$ cat src/rtl/program_sequencer_pkg.sv
// Shared constants and state encoding for the program sequencer.
// Supplies a fallback INSTRUCTION_WIDTH when the global width define is absent.
`ifndef INSTRUCTION_WIDTH
`define INSTRUCTION_WIDTH 16
`endif

package program_sequencer_pkg;

  localparam int DEFAULT_ADDR_WIDTH = 10;
  localparam int CYCLE_COUNT_WIDTH  = 32;

  typedef enum logic [2:0] {
    IDLE  = 3'd0,
    FETCH = 3'd1,
    ISSUE = 3'd2,
    DRAIN = 3'd3,
    DONE  = 3'd4
  } seq_state_t;

endpackage

$ cat src/rtl/program_sequencer_cycle_counter.sv
// Saturating up-counter with synchronous clear and count enable.
// Used for execution cycle accounting in program_sequencer.
module cycle_counter #(
  parameter int WIDTH = 32
) (
  input  logic             clk,
  input  logic             reset,
  input  logic             clear,
  input  logic             enable,
  output logic [WIDTH-1:0] count
);

  // Clear wins over enable; the count sticks at all-ones rather than wrapping.
  always_ff @(posedge clk or negedge reset) begin
    if (!reset) begin
      count <= '0;
    end else if (clear) begin
      count <= '0;
    end else if (enable && (count != {WIDTH{1'b1}})) begin
      count <= count + {{(WIDTH-1){1'b0}}, 1'b1};
    end
  end

endmodule

$ cat src/rtl/program_sequencer.sv
// Fetches a program from instruction memory and issues it to the core over start/busy.
// Define PROGRAM_SEQUENCER_CYCLE_COUNT_EN to enable the execution cycle counter.
`ifndef INSTRUCTION_WIDTH
`define INSTRUCTION_WIDTH 16
`endif

module program_sequencer
  import program_sequencer_pkg::*;
#(
  parameter int INSTRUCTION_WIDTH = `INSTRUCTION_WIDTH,
  parameter int ADDR_WIDTH        = DEFAULT_ADDR_WIDTH
) (
  input  logic                         clk,
  input  logic                         reset,
  input  logic                         run,
  input  logic [ADDR_WIDTH:0]          programLength,
  output logic [ADDR_WIDTH-1:0]        memAddr,
  input  logic [INSTRUCTION_WIDTH-1:0] memData,
  output logic [INSTRUCTION_WIDTH-1:0] instructionOut,
  output logic                         start,
  input  logic                         busy,
  output logic                         active,
  output logic                         done,
  output logic [CYCLE_COUNT_WIDTH-1:0] cycleCount
);

  seq_state_t                   state, stateNext;
  logic [ADDR_WIDTH:0]          pc, pcNext, pcInc;
  logic [ADDR_WIDTH:0]          length, lengthNext;
  logic [INSTRUCTION_WIDTH-1:0] instrNext;
  logic                         startNext;

  assign pcInc   = pc + {{ADDR_WIDTH{1'b0}}, 1'b1};
  assign memAddr = pc[ADDR_WIDTH-1:0];

  // done and active are derived from the next state so they stay registered.
  always_ff @(posedge clk or negedge reset) begin
    if (!reset) begin
      state          <= IDLE;
      pc             <= '0;
      length         <= '0;
      instructionOut <= '0;
      start          <= 1'b0;
      done           <= 1'b0;
      active         <= 1'b0;
    end else begin
      state          <= stateNext;
      pc             <= pcNext;
      length         <= lengthNext;
      instructionOut <= instrNext;
      start          <= startNext;
      done           <= (stateNext == DONE);
      active         <= (stateNext != IDLE);
    end
  end

  always_comb begin
    stateNext  = state;
    pcNext     = pc;
    lengthNext = length;
    instrNext  = instructionOut;
    startNext  = start;
    case (state)
      IDLE: begin
        if (run) begin
          if (programLength == '0) begin
            stateNext = DONE;
          end else begin
            lengthNext = programLength;
            pcNext     = '0;
            stateNext  = FETCH;
          end
        end
      end
      FETCH: begin
        instrNext = memData;
        startNext = 1'b1;
        stateNext = ISSUE;
      end
      ISSUE: begin
        if (start && !busy) begin
          pcNext    = pcInc;
          startNext = 1'b0;
          stateNext = (pcInc == length) ? DRAIN : FETCH;
        end
      end
      DRAIN: begin
        if (!busy) stateNext = DONE;
      end
      DONE: begin
        stateNext = IDLE;
      end
      default: begin
        stateNext = IDLE;
        startNext = 1'b0;
      end
    endcase
  end

`ifdef PROGRAM_SEQUENCER_CYCLE_COUNT_EN
  logic countClear, countEnable;

  assign countClear  = (state == IDLE) && run;
  assign countEnable = (state == FETCH) || (state == ISSUE) || (state == DRAIN);

  cycle_counter #(
    .WIDTH(CYCLE_COUNT_WIDTH)
  ) u_cycle_counter (
    .clk   (clk),
    .reset (reset),
    .clear (countClear),
    .enable(countEnable),
    .count (cycleCount)
  );
`else
  assign cycleCount = '0;
`endif

endmodule

$ cat config.mk
export PLATFORM = ihp-sg13g2
export DESIGN_NAME = program_sequencer
export DESIGN_NICKNAME = d
export VERILOG_FILES = /design/src/rtl/program_sequencer_pkg.sv /design/src/rtl/program_sequencer_cycle_counter.sv /design/src/rtl/program_sequencer.sv
export SDC_FILE = /design/constraint.sdc
export NUM_CORES = 1
export LEC_CHECK = 0
export BUFFER_PORTS_ARGS = -buffer_cell sg13g2_buf_2
export CORE_MARGIN = 35
export CORE_UTILIZATION = 30
export DETAILED_ROUTE_END_ITERATION = 10
export GPL_TIMING_DRIVEN = 0
export PLACE_DENSITY_LB_ADDON = 0.08
export REMOVE_ABC_BUFFERS = 1
export SETUP_SLACK_MARGIN = 0.05
export SYNTH_ARGS = -nofsm -noshare
export SYNTH_HDL_FRONTEND = slang
export SYNTH_HIERARCHICAL = 1
export SYNTH_SLANG_ARGS = --single-unit
$ cat constraint.sdc
create_clock -name clk -period 1.7 [get_ports clk]
set_input_delay 0.34 -clock clk [delete_from_list [all_inputs] [get_ports clk]]
set_output_delay 0.34 -clock clk [all_outputs]
set_load 0.005 [all_outputs]
==> results of run 1 <==
==> per-stage QoR <==
step | setup WS [ns] | hold slack, ns | power [mW] | util
detailed placement | 0.0350 | 0.284 | 3.13 | 0.352
CTS | 0.115 | 0.252 | 3.58 | 0.365
finish | 0.249 | 0.266 | 3.54 | 0.366
floorplan | 0.376 | 0.295 | 2.69 | -
global placement | 0.0357 | 0.309 | 3.10 | 0.342
global route | 0.102 | 0.249 | 3.75 | 0.366
==> cells in the final DEF, fill, tap and decap left out, drive strengths merged <==
| cell | n |
|---|---|
| o21ai | 25 |
| inv | 12 |
| nor2 | 10 |
| nand3b | 4 |
| nand3 | 11 |
| a22oi | 2 |
| nand2 | 8 |
| nand2b | 7 |
| buf | 88 |
| and3 | 3 |
| a21o | 2 |
| nor3 | 6 |
| xor2 | 2 |
| nor2b | 5 |
| nand4 | 3 |
| xnor2 | 6 |
| or2 | 3 |
| mux2 | 30 |
| tielo | 32 |
| dfrbpq | 43 |
| and4 | 1 |
| nor4 | 6 |
| a21oi | 13 |
==> cells by family (layout without fill, tap and decap cells) <==
kind of cell           after synthesis  count (layout)  share of synthesized area
AO/OA/AOI/OAI                       42              42                     0.0917
XOR/XNOR                             8               8                     0.0272
buffers and inverters               57             100                      0.105
flip-flops                          43              43                      0.493
multiplexers                        30              30                      0.128
other                                1              32                    0.00170
AND/OR/NAND/NOR                     67              67                      0.153
==> sequential cells by signal, indices dropped and copies added (netlist names) <==
signal / count
active: 1
state: 2
instructionOut: 16
done: 1
length: 11
start: 1
pc: 11
==> Yosys cell counts, drive strengths merged (5+ instances only) <==
cell	number
buf	50
dfrbpq	43
mux2	30
o21ai	25
a21oi	13
nand3	11
nor2	10
nand2	8
inv	7
nand2b	7
nor3	6
nor4	6
xnor2	6
nor2b	5
==> path summary, 6_finish.rpt <==
| path | depth (start not counted) | start | end | slack (ns) |
|---|---|---|---|---|
| max in group asynchronous | 4 | reset | length[5]$_DFFE_PN0P_ | 0.66 |
| max reg2reg | 8 | state[1]$_DFF_PN0_ | pc[10]$_DFFE_PN0P_ | 0.25 |
| min | 2 | busy | done$_DFF_PN0_ | 0.27 |
| min in group asynchronous | 2 | reset | pc[6]$_DFFE_PN0P_ | 0.46 |
| max | 8 | state[1]$_DFF_PN0_ | pc[10]$_DFFE_PN0P_ | 0.25 |
| min reg2reg | 2 | pc[1]$_DFFE_PN0P_ | pc[1]$_DFFE_PN0P_ | 0.29 |
==> worst register-to-register path: stages (launching register included) <==
cell and delay (ns):
dfrbpq_1 0.26, nor2b_1 0.19, and3_1 0.19, buf_2 0.16, a21oi_1 0.12, buf_2 0.18, a21oi_1 0.10, nand2b_1 0.09
o21ai_1 0.04
==> layer usage <==
metal   up-vias  wire [um]  track usage
Metal5        -          0            0
Metal3       20       5190       0.0710
Metal4        0         78            0
Metal2      799       5340       0.0890
Metal1      965          -            -
==> cell type report <==
cell class / instances / area [um^2]
sequential: 43 / 2110
fill: 897 / 8560
tie: 32 / 232
inverter: 7 / 38.1
multi-input combinational: 147 / 1710
clock buffer: 9 / 131
clock inverter: 5 / 27.2
timing repair buffer: 79 / 691
==> timing repair <==
action	in CTS	in global routing
pin swaps	1	0
gates cloned	0	0
resized for setup	0	2
hold endpoints to repair	0	0
endpoints found under the setup margin	1	1
setup buffers	2	0
==> power by group <==
part           internal [mW]  total, mW  switching (mW)
sequential              1.91       2.09           0.185
clock                  0.203      0.442           0.238
combinational          0.567       1.00           0.437
==> flow_summary.ini, run 1 <==
[die]
num_rows = 30
nWellTaps = 0
die_w_um = 189
die_area_mm2 = 0.0359
io-pin-count = 92
die_y_um = 189
start_util = 0.317
coreArea_mm2 = 0.0135

[worst_setup_path]
cpPeakStageDelay_ns = 0.26
critPathKind = reg2reg
worstPathCellList = nor2b_1 -> and3_1 -> buf_2 -> a21oi_1 -> buf_2 -> a21oi_1 -> nand2b_1 -> o21ai_1
endpoint_kind = flip-flop
startpoint_type = flip-flop
crit_family = simple AND/OR/NAND/NOR gates
crit_fanout = 8
worst_ep_required_time_ns = 1.81
path_buf_inv = 2
cpMaxStageDelayCell = dfrbpq_1
critPathArrivalTime_ns = 1.57

[placed_design]
post-place-cells = 306
dp_hpwl_um = 8840
numPortBuffers = 59
dpl-instance-area_mm2 = 0.00475
place.gp.congestion = 0.501

[flow_run]
max_cap_violations = 0

[layout]
fin_area_mm2 = 0.00494
final-instance-count-excl-fill = 322
layout-drive-gt1-share = 0.245
num_antenna_cells = 0
fin_nets = 350
area_growth_pct = 15.5

[clocking]
clock_latency_ns = 0.23
cts_buffer_depth = 2
h-tree-depth = 3
cts_sinks = 43
holdBufCountCts = 0
cts_buffers = 9
path_clk_slew_ns = 0.05
clk_root_buffer_cell = buf_4
cts_tree = built

[synthesis]
synth_area_leaders = dfrbpq_1 49%, mux2_1 12%, buf_1 7.8%, o21ai_1 5.3%, a21oi_1 2.8%
syn_area_per_cell_um2 = 17.2
ys_ff_latch = 43
synth_top_area_share = 0.493
synthDistinctLibCells = 30
seq_area_frac_synth = 0.493
synth_top_cell_by_area = dfrbpq_1
synth_ff_type = dfrbpq_1
syn-cell-area_mm2 = 0.00427
yosysWarnings = 3
synth_cells = 248

[routing]
avgRoutedWirePerCell_um = 32.9
vias = 1784
viasPerCell = 5.54
routed_wl_um = 10600
ant_nets = 0
drt-pass1-iter-count = 4
drt_iter0_markers = 63
drc = 0

[global_route]
grt_start_max_net_pins = 9
grt_pass1_vias = 1902
grt_overflow_total = 0
grt_first_pass_wirelength_um = 15200
antenna_found_initial = 0
grt_use_total = 0.0396

[sta]
setup_viol = 0
rsz0062_at_grt = false
finalHoldViolCount = 0
fin_crit_sh = 0.853
fmax_mhz = 689
drv_fanout = 0
tightest_slew_ns = 0.284
min_period_ns = 1.45
fin_tns_setup_ns = 0
relSlewSlack = 0.887
fin_skew_ns = 0.00402
drv_slew = 0

[power]
leakage_nw = 550
ir_worst_vdd_v = 0.00650
p_per_area_mw_per_mm2 = 717

[min_path]
hold_class = in2reg

[status]
outcome = finished clean
Power figures use the tool's default switching activity.
==> run 2: changes to the inputs <==
==> constraint.sdc (replaced) <==
create_clock -name clk -period 1.9 [get_ports clk]
set_input_delay 0.38 -clock clk [delete_from_list [all_inputs] [get_ports clk]]
set_output_delay 0.38 -clock clk [all_outputs]
set_load 0.005 [all_outputs]
==> flow_summary.ini, run 2 (synthesis results as in run 1) <==
[routing]
drc = 0
drt_iter0_markers = 49
drt-pass1-iter-count = 4
vias = 1769
avgRoutedWirePerCell_um = 33.0
ant_nets = 0
viasPerCell = 5.53
routed_wl_um = 10600

[worst_setup_path]
worstPathCellList = buf_1 -> nand3_1 -> nor4_2 -> nand4_1 -> a22oi_1 -> nand4_1 -> o21ai_1
path_buf_inv = 1
r2r.worst_path.cells = 7
r2r_slack_ns = 0.25
startpoint_type = flip-flop
critPathArrivalTime_ns = 1.75
cpPeakStageDelay_ns = 0.34
critPathKind = reg2reg
reg2reg_to = state[1]$_DFF_PN0_
worst_ep_required_time_ns = 2.01
cpMaxStageDelayCell = nand3_1
crit_fanout = 8
crit_top_cell = nand4_1
endpoint_kind = flip-flop
crit_family = simple AND/OR/NAND/NOR gates
worstReg2RegStart = pc[0]$_DFFE_PN0P_

[die]
start_util = 0.317
die_w_um = 189
io-pin-count = 92
die_y_um = 189
num_rows = 30
die_area_mm2 = 0.0359
nWellTaps = 0
coreArea_mm2 = 0.0135

[layout]
largest_reg_flops = 16
reg.largest.list = instructionOut: 16 flops, length: 11 flops, pc: 11 flops
mostFrequentLayoutCell = buf_2
layout-drive-gt1-share = 0.238
num_antenna_cells = 0
final_cell_mix = 59 x buf_2, 43 x dfrbpq_1, 32 x tielo
final-instance-count-excl-fill = 320
top_register = instructionOut
area_growth_pct = 14.9
fin_nets = 348

[clocking]
h-tree-depth = 3
clk_root_buffer_cell = buf_4
cts_tree = built
cts_sinks = 43
cts_buffer_depth = 2
clock_latency_ns = 0.23
cts_buffers = 9
cts_resized = 0
path_clk_slew_ns = 0.05
cts_setup_buffers = 0
holdBufCountCts = 0

[power]
p_seq_frac = 0.592
p_per_area_mw_per_mm2 = 644
total_power_mw = 3.16
ir_worst_vdd_v = 0.00479
p_int_mw = 2.39
leakage_nw = 551
p_comb_frac = 0.284
switchingPower_uw = 770
clkPwrFrac = 0.125
p_sw_frac = 0.244

[placed_design]
post-place-cells = 306
numPortBuffers = 59
dp_hpwl_um = 8840
place.gp.congestion = 0.501

[sta]
setup_viol = 0
drv_fanout = 0
fin_skew_ns = 0.00470
finalHoldViolCount = 0
fin_tns_setup_ns = 0
fmax_mhz = 608
relSlewSlack = 0.862
drv_slew = 0
min_period_ns = 1.65
fin_crit_sh = 0.866
rsz0062_at_grt = false
tightest_slew_ns = 0.345

[global_route]
grt_use_total = 0.0395
grt_pass1_vias = 1897
grt_overflow_total = 0
grt_start_max_net_pins = 9
antenna_found_initial = 0
grt_first_pass_wirelength_um = 15100

[status]
outcome = finished clean

[min_path]
hold_start = pc[1]$_DFFE_PN0P_
hold_class = reg2reg
whs_path_depth = 2
min_to = pc[1]$_DFFE_PN0P_

[flow_run]
max_cap_violations = 0
==> run 2: cell types whose count changed in the layout (fill, tap and decap cells not counted), sizes merged <==
cell  previous run  this run
buf             88        86
==> run 2: worst min-delay path: stages, from the launching register on <==
cell and delay (ns):
dfrbpq_1 0.18, o21ai_1 0.04, o21ai_1 0.04
==> run 2: worst max path at each step <==
stage | from | endpoint | cells after the start
5_1_grt | pc[0]$_DFFE_PN0P_ | state[1]$_DFF_PN0_ | 7
3_3_place_gp | programLength[10] | pc[10]$_DFFE_PN0P_ | 7
2_1_floorplan | pc[0]$_DFFE_PN0P_ | state[1]$_DFF_PN0_ | 6
3_5_place_dp | busy | pc[10]$_DFFE_PN0P_ | 9
4_1_cts | pc[0]$_DFFE_PN0P_ | state[1]$_DFF_PN0_ | 7
6_report | pc[0]$_DFFE_PN0P_ | state[1]$_DFF_PN0_ | 7
==> run 2: final cells by class <==
type / count / area [um^2]
multi-input combinational: 147 / 1710
timing repair buffer: 77 / 666
clock buffer: 9 / 131
fill: 901 / 8590
clock inverter: 5 / 27.2
sequential: 43 / 2110
tie: 32 / 232
inverter: 7 / 38.1
==> run 2: power by group through the flow <==
| stage | sequential (mW) | combinational [mW] | clock, mW |
|---|---|---|---|
| global placement | 1.90 | 0.870 | 0 |
| detailed placement | 1.89 | 0.912 | 0 |
| finish | 1.87 | 0.897 | 0.395 |
| global route | 1.90 | 1.00 | 0.447 |
| floorplan | 1.87 | 0.541 | 0 |
| CTS | 1.87 | 0.919 | 0.411 |
==> run 2: per-stage QoR <==
step,cell area (um^2),worst slack [ns],hold slack [ns],utilization
after floorplan,4090,0.576,0.295,-
after global placement,4620,0.196,0.309,0.342
after detailed placement,4750,0.195,0.284,0.352
after CTS,4910,0.246,0.292,0.364
after global routing,4910,0.0823,0.289,0.364
final,4910,0.255,0.293,0.364
==> run 2: routing by layer <==
metal | routed length (um) | vias to the layer above | global-route usage | part of all wire
Metal3 | 5170 | 24 | 0.0712 | 0.49
Metal2 | 5320 | 784 | 0.0881 | 0.50
Metal1 | - | 961 | - | -
Metal5 | 0 | - | 0 | 0
Metal4 | 76 | 0 | 0 | 0.0072
